[src/rtl/cdma_frame_sequencer.sv]
// rtl/cdma_frame_sequencer.sv - CDMA frame sequencer: launches frames, drives chip counter/rotate_code, flags decoded words
//
// Purpose:
//   Accepts one word per participating source lane at frame launch, then steps
//   the shared chip counter through 0..CODE_LEN-1 with rotate_code asserted.
//   After the last chip the decoded word is presented with dec_valid until
//   dec_ready. A new frame may launch in the same cycle as that transfer.
//
// Optional feature (macro CDMA_SEQ_PERF_EN):
//   Adds saturating frame_cnt / stall_cnt performance counters.
//
// Ports:
//   clk          clock
//   rst          asynchronous reset, active-low
//   src_valid    [N_SRC]  lane has a word to send
//   src_ready    [N_SRC]  one-cycle accept pulse per lane at launch
//   enc_load     encoders capture lane data of frame_mask lanes
//   frame_mask   [N_SRC]  lanes participating in the current frame
//   counter      [CNT_W]  chip index; all-ones means idle / code reload
//   rotate_code  advance codes by one chip
//   dec_valid    decoders hold a complete word
//   dec_mask     [N_SRC]  lanes valid in the decoded word
//   dec_ready    downstream accepts decoded word
//   busy         sequencer is in RUN or DONE
//   frame_cnt    [32]     (perf) completed frame transfers, saturating
//   stall_cnt    [32]     (perf) DONE cycles with dec_ready low, saturating

module cdma_frame_sequencer #(
  parameter int N_SRC    = 4,
  parameter int CODE_LEN = 8,
  parameter int CNT_W    = 4
) (
  input  logic             clk,
  input  logic             rst,
  input  logic [N_SRC-1:0] src_valid,
  output logic [N_SRC-1:0] src_ready,
  output logic             enc_load,
  output logic [N_SRC-1:0] frame_mask,
  output logic [CNT_W-1:0] counter,
  output logic             rotate_code,
  output logic             dec_valid,
  output logic [N_SRC-1:0] dec_mask,
  input  logic             dec_ready,
  output logic             busy
`ifdef CDMA_SEQ_PERF_EN
  ,
  output logic [31:0]      frame_cnt,
  output logic [31:0]      stall_cnt
`endif
);

  typedef enum logic [1:0] {
    IDLE = 2'd0,
    RUN  = 2'd1,
    DONE = 2'd2
  } state_t;

  // All-ones is reserved as the "no chip" value, so it can never be a chip index.
  localparam logic [CNT_W-1:0] CNT_IDLE = '1;
  localparam logic [CNT_W-1:0] CNT_LAST = CNT_W'(CODE_LEN - 1);

  state_t             state, state_n;
  logic [CNT_W-1:0]   cnt_n;
  logic [N_SRC-1:0]   mask_n;
  logic               launch;
  logic               rotate_c;
  logic               done_c;

  always_ff @(posedge clk or negedge rst) begin
    if (!rst) begin
      state      <= IDLE;
      counter    <= CNT_IDLE;
      frame_mask <= '0;
    end else begin
      state      <= state_n;
      counter    <= cnt_n;
      frame_mask <= mask_n;
    end
  end

  always_comb begin
    state_n  = state;
    cnt_n    = counter;
    mask_n   = frame_mask;
    launch   = 1'b0;
    rotate_c = 1'b0;
    done_c   = 1'b0;
    case (state)
      IDLE: begin
        cnt_n = CNT_IDLE;
        // Gated by rst so the combinational accept stays quiet while reset is held.
        if (rst && (|src_valid)) launch = 1'b1;
      end
      RUN: begin
        rotate_c = 1'b1;
        if (counter == CNT_LAST) begin
          state_n = DONE;
          cnt_n   = CNT_IDLE;
        end else begin
          cnt_n = counter + CNT_W'(1);
        end
      end
      DONE: begin
        done_c = 1'b1;
        cnt_n  = CNT_IDLE;
        if (dec_ready) begin
          if (|src_valid) begin
            launch = 1'b1;
          end else begin
            state_n = IDLE;
            mask_n  = '0;
          end
        end
      end
      default: begin
        state_n = IDLE;
        cnt_n   = CNT_IDLE;
        mask_n  = '0;
      end
    endcase
    // Launch is shared by IDLE and the back-to-back DONE transfer.
    if (launch) begin
      state_n = RUN;
      cnt_n   = '0;
      mask_n  = src_valid;
    end
  end

  assign src_ready   = launch ? src_valid : '0;
  assign enc_load    = launch;
  assign rotate_code = rotate_c;
  assign dec_valid   = done_c;
  assign dec_mask    = done_c ? frame_mask : '0;
  assign busy        = (state != IDLE);

`ifdef CDMA_SEQ_PERF_EN
  always_ff @(posedge clk or negedge rst) begin
    if (!rst) begin
      frame_cnt <= '0;
      stall_cnt <= '0;
    end else begin
      if (done_c && dec_ready && (frame_cnt != '1)) frame_cnt <= frame_cnt + 32'd1;
      if (done_c && !dec_ready && (stall_cnt != '1)) stall_cnt <= stall_cnt + 32'd1;
    end
  end
`endif

endmodule

[config.mk]
export PLATFORM = ihp-sg13g2
export DESIGN_NAME = cdma_frame_sequencer
export DESIGN_NICKNAME = d
export VERILOG_FILES = /design/src/rtl/cdma_frame_sequencer.sv
export SDC_FILE = /design/constraint.sdc
export NUM_CORES = 1
export LEC_CHECK = 0
export ABC_CLOCK_PERIOD_IN_PS = 800
export BUFFER_PORTS_ARGS = -buffer_cell sg13g2_buf_1
export CORE_AREA = 20 20 83 86
export CTS_CLUSTER_SIZE = 7
export DETAILED_ROUTE_END_ITERATION = 10
export DIE_AREA = 0 0 103 106
export HOLD_SLACK_MARGIN = 0.1
export SETUP_SLACK_MARGIN = 0.02
export SLEW_MARGIN = 0
export SYNTH_ARGS = -nofsm -noshare
export SYNTH_HDL_FRONTEND = slang
export SYNTH_SLANG_ARGS = --single-unit
[constraint.sdc]
create_clock -name clk -period 0.8 [get_ports clk]
set_input_delay 0.04 -clock clk [delete_from_list [all_inputs] [get_ports clk]]
set_output_delay 0.04 -clock clk [all_outputs]
set_load 0.01 [all_outputs]
* Yosys cells after proc, flatten, opt, wreduce, memory -nomap -nowiden
Index checks and enable logic that the tools add are counted. Widths: inputs -> output; s select.
Word-level totals: logic and storage cells 39, bits in registers 10, output and inout bits 20, input port bits 7
Cells by class: equal/unequal tests 8, reductions and logical operators 7, add/sub/neg operators 1, mux-type cells 20
Operators with widths (number):
- $mux 4 | 8
- $ne 3x3->1 const B | 3
- $mux 2 | 4
- $pmux 4 s2 | 1
- $pmux 2 s3 | 1
- $mux 1 | 5
- $add 4x1->4 const B | 1
- $eq 4x3->1 const B | 1
- $reduce_and 4->1 | 1
- $reduce_or 4->1 | 1
- $reduce_and 3->1 | 1
- $eq 2x1->1 const B | 1
- $eq 2x2->1 const B | 1
- $logic_not 2->1 | 1
- $ne 2x1->1 const B | 1
- $ne 2x2->1 const B | 1
- $pmux 1 s2 | 1
- $reduce_bool 2->1 | 1
- $reduce_or 2->1 | 1
- $logic_and 1x1->1 | 1

* Longest topological paths before layout
Gate-level depths: netlist of run 1.
word-level depth 6, gate-level depth with buffers 4, gate-level depth less buffers 4

* Least setup slack after synthesis of run 1
OpenSTA, ideal clock, no wires.
path type register -> register, start point reg state[1], end point reg frame_mask[0], period minus slack after synthesis 832 ps, library setup time 123 ps, data arrival time 710 ps, cell stages (with the launch flop) 5, required time 677 ps, setup slack -32 ps, path through dfrbpq_1 -> mux2_2 -> nand3_1 -> inv_4 -> o21ai_1
On the way: word-level cells in the longest chain between the ends 4
RTL lines:
- start, declared | RTL line 62 | state_t state, state_n;
- start signal, assigned | RTL line 75 | state <= state_n;
- $eq 2x2->1 or $logic_not 2->1 (tied branches) | RTL line 88 | case (state)
- $pmux 1 s2 (*) | RTL line 88
- net enc_load | RTL line 37 | output logic enc_load,
- $ne 3x3->1 (no source line) or $ne 2x1->1 (tied branches)
- $reduce_and 3->1 (no source line)
- end signal, assigned | RTL line 77 | frame_mask <= mask_n;
- end, declared | RTL line 38 | output logic [N_SRC-1:0] frame_mask,
Mark *: on every way through the listed nets, which the timed path passes. The rest lies on a longest branch. A chain may end at the register's enable or synchronous reset.

* Worst setup path after layout of run 1
start point reg state[1], end point out src_ready[0]
On the way: word-level cells in the longest chain between the ends 3
RTL lines:
- $eq 2x2->1 or $logic_not 2->1 (tied branches) | RTL line 88
- $pmux 1 s2 (*) | RTL line 88
- $mux 4 (*) | RTL line 129 | assign src_ready = launch ? src_valid : '0;
- end, declared | RTL line 36 | output logic [N_SRC-1:0] src_ready,
Every way passes the cells marked *; elsewhere a longest branch is shown, timed or not.

==> key figures, run 1 <==
Outcome
  – Status: finished, violations left
  – Failing checks: negative setup slack

Die
  – Chip height: ~110 µm
  – Die W: 103 µm
  – Row cnt: 16
  – CORE AREA: 3770 µm²
  – Tap Cells: 0
  – I/O pin cnt: 27
  – DIE AREA: 10,900 µm²
  – Initial Util: 0.240

Layout
  – Cell Count, Final, Fillers Out: 108
  – Fillers: around 260
  – Final instance area: about 1400 µm²
  – NumNets Final: 116
  – Antenna Cells: 0
  – Share of layout cells above drive strength 1: 0.259
  – Area growth from synthesis to layout: 52.1%
  – Final Util: 0.365

Global routing
  – GRT overflow: 0
  – All-Layer GR Usage: 0.0324
  – Initial antenna violation count: 0
  – Vias in the first global route: 580
  – Largest net degree at the start of global routing: 8
  – First-pass GRT wire length: 3.76 mm

Timing
  – Final worst path period share: 1.09
  – Worst slew pin tran: 209 ps
  – Setup Skew: roughly 5.2 ps
  – Fin Hold WS: between 90 and 100 ps
  – Max-slew headroom: 0.917
  – Max-fanout violation count: 0
  – F_max: about 1100 MHz
  – Max-slew violations: 0
  – Setup ws final: -72.7 ps
  – Setup TNS: -466 ps
  – Final Setup Violations: 13
  – Final Critical Period: 873 ps
  – RSZ-0062 raised after global routing: yes
  – Final Hold Fails: 0

Synthesis
  – Area fraction of the dominant cell type after synthesis: 0.541
  – Sequential-to-total area share from yosys stat: 0.541
  – Cell taking the most area after synthesis: dfrbpq_1
  – Synth unique cells: 15
  – Yosys warns: 1
  – Ranking of synthesized cells by area: dfrbpq_1, o21ai_1, inv_1, nand3_1, and2_1
  – Post-Syn Area: 905 µm²
  – Avg Cell Area, Syn: approximately 16 µm²
  – Mapped Nets: 65
  – #FFs+latches synth: 10
  – Gate Count Post-Synth: between 50 and 60

CTS
  – CTS clock-pin slew for the worst setup and hold paths: 60 ps
  – Worst-case clock buffer depth: 2
  – Clk sinks: 10
  – Num CTS Buffers: 3
  – # hold bufs at CTS: 0
  – Root buffer cell: buf_2
  – CTS tree: done
  – Skew-Pair Late Insertion Delay: 160 ps
  – Htree depth: 1

Detailed routing
  – ANT nets after route: 0
  – Per-cell routed wire length: 22.8 µm
  – Vias/cell: 4.97
  – WL final: 2.46 mm
  – Drt drc: 0
  – Vias post-DR: 537
  – Initial DRT Pass Iterations: 3
  – DRT iter0 DRCs: 20

Placement
  – DP Area: 1170 µm²
  – PortBufs: 26
  – Inst Count DP: 94
  – DP HPWL: around 2.0 mm
  – GP Congestion: 0.534

Power
  – Power Density: 1720 nW/µm²
  – Pleak: 156 nW
  – Worst VDD drop: between 10 and 15 mV

Setup path
  – Worst path required time: roughly 760 ps
  – CP Launch Type: register
  – Critical path capture point type: output pin
  – Crit Path Max Fanout: 4
  – Data arrival time of the worst path: between 800 and 900 ps
  – Crit path kind: reg -> out

Hold path
  – Hold Path Class: in -> reg

Run
  – Maximum Capacitance Violations: 0
-- power breakdown --
part / switching (W) / total [W] / internal, W
Clock: 0.000106 / 0.000195 / 0.0000886
Sequential: 0.0000929 / 0.00110 / 0.00101
Combinational: 0.000530 / 0.00107 / 0.000543
Total: 0.000729 / 0.00237 / 0.00164
-- cells in the final DEF, fill, tap and decap left out --
master	synthesis	routed
dfrbpq_2	0	2
inv_1	10	10
buf_8	0	4
nor2_1	1	1
nand2_1	5	5
dfrbpq_1	10	8
nand3_1	6	6
xor2_1	1	1
or2_1	1	1
mux2_2	1	1
buf_1	0	28
nor2b_2	0	2
or4_1	1	1
nor3_1	1	1
inv_4	1	1
or3_1	1	1
and2_1	5	5
buf_2	0	18
o21ai_1	12	12
-- flip-flops by register name (all words and copies together) (netlist names) --
register and cells:
state 2, frame_mask 4, counter 4
-- per-stage QoR --
stage                     worst slack [ps]  total power [W]
after floorplan                      -14.4          0.00157
after global placement               -42.1          0.00194
after detailed placement             -35.0          0.00196
after CTS                            -84.9          0.00229
after global routing                  -126          0.00252
final                                -72.7          0.00237
-- cells by family (layout without fill, tap and decap cells) --
family,after synthesis,count (layout),share of synthesized area
mux,1,1,0.0220
xor+xnor,1,1,0.0160
flops,10,10,0.541
buf+inv,11,61,0.0721
compound gates,12,12,0.120
simple gates,23,23,0.228
-- Yosys cell counts --
| master | instances |
|---|---|
| nor2b_1 | 2 |
| nor2_1 | 1 |
| mux2_2 | 1 |
| nor3_1 | 1 |
| o21ai_1 | 12 |
| or4_1 | 1 |
| xor2_1 | 1 |
| inv_1 | 10 |
| or2_1 | 1 |
| nand3_1 | 6 |
| nand2_1 | 5 |
| inv_4 | 1 |
| or3_1 | 1 |
| dfrbpq_1 | 10 |
| and2_1 | 5 |
-- worst max-delay path: stages, from the launching register on --
cell      delay (ps)
dfrbpq_2         200
mux2_2           150
buf_8             80
nand3_1          110
inv_1             60
buf_2             90
-- path summary, 6_finish.rpt --
path / startpoint / to / slack, ps / depth (start not counted)
max in group asynchronous: rst / frame_mask[2]$_DFFE_PN0P_ / 310 / 3
setup reg to reg: state[1]$_DFFE_PN0P_ / state[1]$_DFFE_PN0P_ / -40 / 5
hold reg to reg: frame_mask[0]$_DFFE_PN0P_ / frame_mask[0]$_DFFE_PN0P_ / 330 / 2
hold / removal: dec_ready / state[1]$_DFFE_PN0P_ / 100 / 2
setup / recovery: state[1]$_DFFE_PN0P_ / src_ready[0] / -70 / 5
min in group asynchronous: rst / counter[2]$_DFF_PN1_ / 200 / 2
-- area by class of cell --
cell class                 count  area (µm²)  area share
clock buffer                   4        34.5      0.0250
inverter                      11        65.3      0.0474
multi-input combinational     37         357       0.260
sequential                    10         494       0.358
timing repair buffer          46         426       0.310
-- what timing repair did --
| action | in CTS | in global routing |
|---|---|---|
| pin swaps | 9 | 5 |
| resized for setup | 18 | 6 |
| setup buffers | 8 | 4 |
| endpoints found under the hold margin | 0 | 0 |
| setup endpoints to repair | 21 | 21 |
-- routing by layer --
metal	track usage	wire length [µm]	part of all wire
Metal2	0.0860	1370	0.56
Metal3	0.0490	1060	0.43
Metal5	0	0	0
Metal4	0	26	0.011
(Power assumes the default switching activity.)
==> inputs of run 2 (changes only) <==
--- a/config.mk
+++ b/config.mk
@@ -12,7 +12,7 @@
 export DETAILED_ROUTE_END_ITERATION = 10
 export DIE_AREA = 0 0 103 106
 export HOLD_SLACK_MARGIN = 0.1
-export SETUP_SLACK_MARGIN = 0.02
+export SETUP_SLACK_MARGIN = 0.4
 export SLEW_MARGIN = 0
 export SYNTH_ARGS = -nofsm -noshare
 export SYNTH_HDL_FRONTEND = slang
==> key figures, run 2 (same netlist as run 1, synthesis figures left out) <==
Outcome
  – Status: finished, violations left
  – Failing checks: negative setup slack

Die
  – I/O pin cnt: 27 (unchanged)
  – CORE AREA: 3770 µm² (unchanged)
  – DIE AREA: 10,900 µm² (unchanged)
  – Tap Cells: 0 (unchanged)
  – Chip height: 106 µm (unchanged)
  – Row cnt: 16 (unchanged)
  – Die W: 103 µm (unchanged)
  – Initial Util: 0.240 (unchanged)

Detailed routing
  – ANT nets after route: 0 (unchanged)
  – Per-cell routed wire length: 23.1 µm (+1.5%)
  – Drt drc: 0 (unchanged)
  – DRT iter0 DRCs: 31 (+55%)
  – Vias/cell: 4.96 (-0.16%)
  – Vias post-DR: 556 (+3.5%)
  – Initial DRT Pass Iterations: 4 (+1)
  – WL final: 2.59 mm (+5.3%)

Placement
  – PortBufs: 26 (unchanged)
  – Pre-CTS WS: -57.3 ps (-22.3 ps)
  – GP Congestion: 0.564 (+5.7%)
  – DP Area: 1170 µm² (unchanged)
  – DP HPWL: 2.00 mm (+1.3%)

Setup path
  – Data arrival time of the worst path: 830 ps (about the same)
  – Buf/Inv on CP: 3 (unchanged)
  – Worst path required time: 760 ps (about the same)
  – Cell Chain, Critical Path: mux2_2, buf_8, nand3_1, inv_1, buf_2
  – Critical path's largest stage delay: 190 ps (about the same)
  – Crit Path Max Fanout: 4 (unchanged)
  – Critical path capture point type: output pin
  – CP Launch Point: state[1]$_DFFE_PN0P_
  – Crit path max-delay cell type: dfrbpq_2
  – FF-to-FF Start: state[1]$_DFFE_PN0P_
  – CP Launch Type: register
  – Cell family contributing the most delay on the critical path: buffers and inverters
  – Crit path kind: reg -> out

Timing
  – RSZ-0062 raised after global routing: yes
  – Setup ws final: -74.4 ps (-1.67 ps)
  – Final Setup Violations: 17 (+4)
  – Max-slew headroom: 0.921 (+0.00430)
  – Worst slew pin tran: 198 ps (-10.8 ps)
  – F_max: 1140 MHz (-0.19%)
  – Final Critical Period: 874 ps (+1.67 ps)
  – Setup TNS: -458 ps (+8.10 ps)
  – Max-fanout violation count: 0 (unchanged)
  – Final worst path period share: 1.09 (+0.00209)
  – Max-slew violations: 0 (unchanged)
  – Final Hold Fails: 0 (unchanged)
  – Setup Skew: 8.68 ps (+3.45 ps)

CTS
  – Num CTS Buffers: 3 (unchanged)
  – CTS clock-pin slew for the worst setup and hold paths: 50 ps (about the same)
  – Worst-case clock buffer depth: 2 (unchanged)
  – Root buffer cell: buf_2
  – Clk sinks: 10 (unchanged)
  – CTS tree: done
  – Skew-Pair Late Insertion Delay: 160 ps (about the same)
  – Htree depth: 1 (unchanged)

Layout
  – Most frequent cells in the layout: buf_2, buf_1, o21ai_1, buf_8, inv_1
  – Area growth from synthesis to layout: 68.9%
  – Antenna Cells: 0 (unchanged)
  – Share of layout cells above drive strength 1: 0.411 (+0.151)
  – NumNets Final: 120 (+3.4%)
  – Biggest regs: counter: 4 flops, frame_mask: 4 flops, state: 2 flops
  – Most common cell after layout, fill and taps aside: buf_2
  – Final instance area: 1530 µm² (+11%)

Run
  – Maximum Capacitance Violations: 0 (unchanged)

Power
  – Pleak: 150 nW (-4.2%)
  – Sw Ratio: 0.294 (-0.0131)
  – Internal power: 0.00192 W (+17%)
  – Register share of total power: 0.427 (-0.038)
  – Clock power frac: 0.071 (-0.011)
  – Logic pwr share: 0.503 (+0.050)
  – Power Density: 1780 nW/µm² (+3.6%)
  – Worst VDD drop: 38.5 mV (+170%)
  – Psw: 0.000803 W (+10%)

Global routing
  – Vias in the first global route: 545 (-6.0%)
  – Largest net degree at the start of global routing: 7 (-1)
  – All-Layer GR Usage: 0.0316 (-0.000771)
  – First-pass GRT wire length: 3.64 mm (-3.2%)
  – Initial antenna violation count: 0 (unchanged)
  – GRT overflow: 0 (unchanged)

Hold path
  – Hold Startpoint: dec_ready
  – Hold Path Class: in -> reg
==> run 2: cell count changes in the layout (fill, tap and decap cells not counted), sizes merged <==
cell,previous run,this run
buf,50,54
==> run 2: area by class of cell <==
type	count	area [µm²]
multi-input combinational	37	357
clock buffer	4	34.5
timing repair buffer	50	562
fill	251	2240
inverter	11	72.6
sequential	10	503
==> run 2: final timing paths <==
check | slack, ps | end | cells past startpoint
max | -70 | src_ready[0] | 5
min | 90 | state[1]$_DFFE_PN0P_ | 2
max reg2reg | -10 | state[1]$_DFFE_PN0P_ | 5
min reg2reg | 340 | frame_mask[2]$_DFFE_PN0P_ | 2
max in group asynchronous | 440 | counter[0]$_DFF_PN1_ | 3
min in group asynchronous | 190 | frame_mask[1]$_DFFE_PN0P_ | 2
==> run 2: through the flow <==
stage                      util  hold WS [ps]  total power [W]  cells
final                     0.405          89.9          0.00273    112
after floorplan               -           121          0.00157     58
after global placement    0.310           238          0.00194     94
after global routing      0.405          88.5          0.00287    112
after CTS                 0.382          83.0          0.00257    107
after detailed placement  0.310           239          0.00197     94
==> run 2: per-layer routing <==
layer | routed length (µm) | share of wire | GRT usage
Metal5 | 0 | 0 | 0
Metal4 | 74 | 0.029 | 0
Metal3 | 1060 | 0.41 | 0.0431
Metal2 | 1460 | 0.56 | 0.0906
==> run 2: timing repair <==
item | in CTS | in global routing
setup endpoints to repair | 35 | 30
hold endpoints to repair | 1 | 1
gates resized for setup | 37 | 13
pin swaps | 3 | 4
setup buffers | 9 | 5
==> run 2: power groups by stage <==
stage	registers (W)	logic (W)	clock network [W]
2_1_floorplan	0.00114	0.000426	0
3_3_place_gp	0.00110	0.000837	0
3_5_place_dp	0.00111	0.000854	0
4_1_cts	0.00115	0.00122	0.000195
5_1_grt	0.00118	0.00148	0.000212
6_report	0.00116	0.00137	0.000192
==> inputs of run 3 (changes only) <==
--- a/config.mk
+++ b/config.mk
@@ -6,7 +6,7 @@
 export NUM_CORES = 1
 export LEC_CHECK = 0
 export ABC_CLOCK_PERIOD_IN_PS = 800
-export BUFFER_PORTS_ARGS = -buffer_cell sg13g2_buf_1
+export BUFFER_PORTS_ARGS = -buffer_cell sg13g2_buf_2
 export CORE_AREA = 20 20 83 86
 export CTS_CLUSTER_SIZE = 7
 export DETAILED_ROUTE_END_ITERATION = 10
==> key figures, run 3 (same netlist as run 1, synthesis figures left out) <==
Timing
  – F_max: 1120 MHz (-1.7%)
  – RSZ-0062 raised after global routing: yes
  – Final worst path period share: 1.11 (+0.0191)
  – Setup Skew: 0.646 ps (-8.03 ps)
  – Setup ws final: -89.6 ps (-15.3 ps)
  – Worst slew pin tran: 184 ps (-13.8 ps)
  – Max-slew violations: 0 (unchanged)
  – Final Setup Violations: 19 (+2)
  – Max-slew headroom: 0.927 (+0.00550)
  – Final Hold Fails: 0 (unchanged)
  – Fin Hold WS: 62.4 ps (-27.5 ps)
  – Final Critical Period: 890 ps (+15.3 ps)
  – Max-fanout violation count: 0 (unchanged)

Setup path
  – Critical path capture point type: output pin
  – CP Launch Type: register
  – Worst path required time: 760 ps (about the same)
  – Data arrival time of the worst path: 850 ps (+20 ps)
  – Crit Path Max Fanout: 4 (unchanged)
  – Crit path kind: reg -> out

Die
  – Tap Cells: 0 (unchanged)
  – Initial Util: 0.240 (unchanged)
  – I/O pin cnt: 27 (unchanged)
  – DIE AREA: 10,900 µm² (unchanged)
  – CORE AREA: 3770 µm² (unchanged)
  – Chip height: 106 µm (unchanged)
  – Die W: 103 µm (unchanged)
  – Row cnt: 16 (unchanged)

Global routing
  – Vias in the first global route: 583 (+7.0%)
  – GRT overflow: 0 (unchanged)
  – Largest net degree at the start of global routing: 8 (+1)
  – Initial antenna violation count: 0 (unchanged)
  – First-pass GRT wire length: 3.85 mm (+5.9%)
  – All-Layer GR Usage: 0.0328 (+0.00116)

CTS
  – Worst-case clock buffer depth: 2 (unchanged)
  – Clk sinks: 10 (unchanged)
  – Skew-Pair Late Insertion Delay: 160 ps (about the same)
  – Num CTS Buffers: 3 (unchanged)
  – Htree depth: 1 (unchanged)
  – CTS clock-pin slew for the worst setup and hold paths: 60 ps (about the same)
  – Root buffer cell: buf_2
  – CTS tree: done

Detailed routing
  – Initial DRT Pass Iterations: 4 (unchanged)
  – ANT nets after route: 0 (unchanged)
  – Vias/cell: 4.82 (-2.8%)
  – Per-cell routed wire length: 22.8 µm (-1.4%)
  – Drt drc: 0 (unchanged)
  – DRT iter0 DRCs: 29 (-6.5%)
  – WL final: 2.57 mm (-0.54%)
  – Vias post-DR: 545 (-2.0%)

Placement
  – Pre-CTS WS: -67.4 ps (-10.1 ps)
  – DP Area: 1220 µm² (+4.0%)
  – GP Congestion: 0.565 (about the same)
  – DP HPWL: 2.02 mm (+1.2%)
  – Inst Count DP: 94 (unchanged)
  – PortBufs: 26 (unchanged)

Power
  – Worst VDD drop: 4.98 mV (-87%)
  – Power Density: 1790 nW/µm² (+0.11%)
  – Total chip power: 0.00286 W (+4.9%)
  – Pleak: 148 nW (-1.2%)

Run
  – Maximum Capacitance Violations: 0 (unchanged)

Layout
  – NumNets Final: 121 (+0.83%)
  – Share of layout cells above drive strength 1: 0.504 (+0.0937)
  – Cell Count, Final, Fillers Out: 113 (+0.89%)
  – Most common cell after layout, fill and taps aside: buf_2
  – Area growth from synthesis to layout: 77.0%
  – Most frequent cells in the layout: buf_2, buf_1, buf_8, o21ai_1
  – Final instance area: 1600 µm² (+4.7%)
  – Biggest regs: counter: 4 flops, frame_mask: 4 flops, state: 2 flops
  – Antenna Cells: 0 (unchanged)

Hold path
  – Hold Path Class: in -> reg

Outcome
  – Status: finished, violations left
  – Failing checks: negative setup slack
[run 3: cell types whose count changed in the layout (fill, tap and decap cells not counted), sizes merged]
cell / before / now
buf: 54 / 55
[run 3: report_power, final]
group / internal, W / switching, W / total (W)
clock: 0.0000885 / 0.000103 / 0.000192
sequential: 0.00104 / 0.000120 / 0.00116
combinational: 0.000907 / 0.000604 / 0.00151
[run 3: layout make-up]
class | count | area [µm²]
Clock buffer | 4 | 34.5
Fill cell | 243 | 2170
Inverter | 11 | 72.6
Multi-Input combinational cell | 37 | 361
Sequential cell | 10 | 504
Timing Repair Buffer | 51 | 630
[run 3: metrics by stage]
stage	setup TNS (ps)	utilization
6_report	-788	0.425
5_1_grt	-1840	0.425
4_1_cts	-727	0.390
3_5_place_dp	-348	0.323
3_3_place_gp	-41.5	0.323
2_1_floorplan	-57.7	-
[run 3: repair_timing]
item                                    4_1_cts  5_1_grt
setup buffers                                 8        7
pin swaps                                     5        5
resized for setup                            25       13
hold endpoints to repair                      2        2
endpoints found under the setup margin       37       30
[run 3: layer usage]
metal | GRT usage | share of wire | wire length [µm] | vias up
Metal1 | - | - | - | 309
Metal2 | 0.0897 | 0.57 | 1460 | 232
Metal3 | 0.0477 | 0.42 | 1080 | 4
Metal4 | 0 | 0.014 | 36 | 0
Metal5 | 0 | 0 | 0 | -
[run 3: worst max-delay path, cell delays in order (launching register included)]
cell and delay (ps):
dfrbpq_2 200, mux2_2 160, buf_8 80, nand3_1 120
inv_1 50, buf_2 80
[run 3: path summary, 6_finish.rpt]
kind	from	endpoint	slack, ps	cells past startpoint
min	dec_ready	state[1]$_DFFE_PN0P_	60	2
max reg2reg	state[1]$_DFFE_PN0P_	frame_mask[0]$_DFFE_PN0P_	-70	6
max	state[1]$_DFFE_PN0P_	src_ready[0]	-90	5
min in group asynchronous	rst	counter[0]$_DFF_PN1_	180	2
min reg2reg	frame_mask[2]$_DFFE_PN0P_	frame_mask[2]$_DFFE_PN0P_	340	2
max in group asynchronous	rst	state[0]$_DFFE_PN0P_	430	3
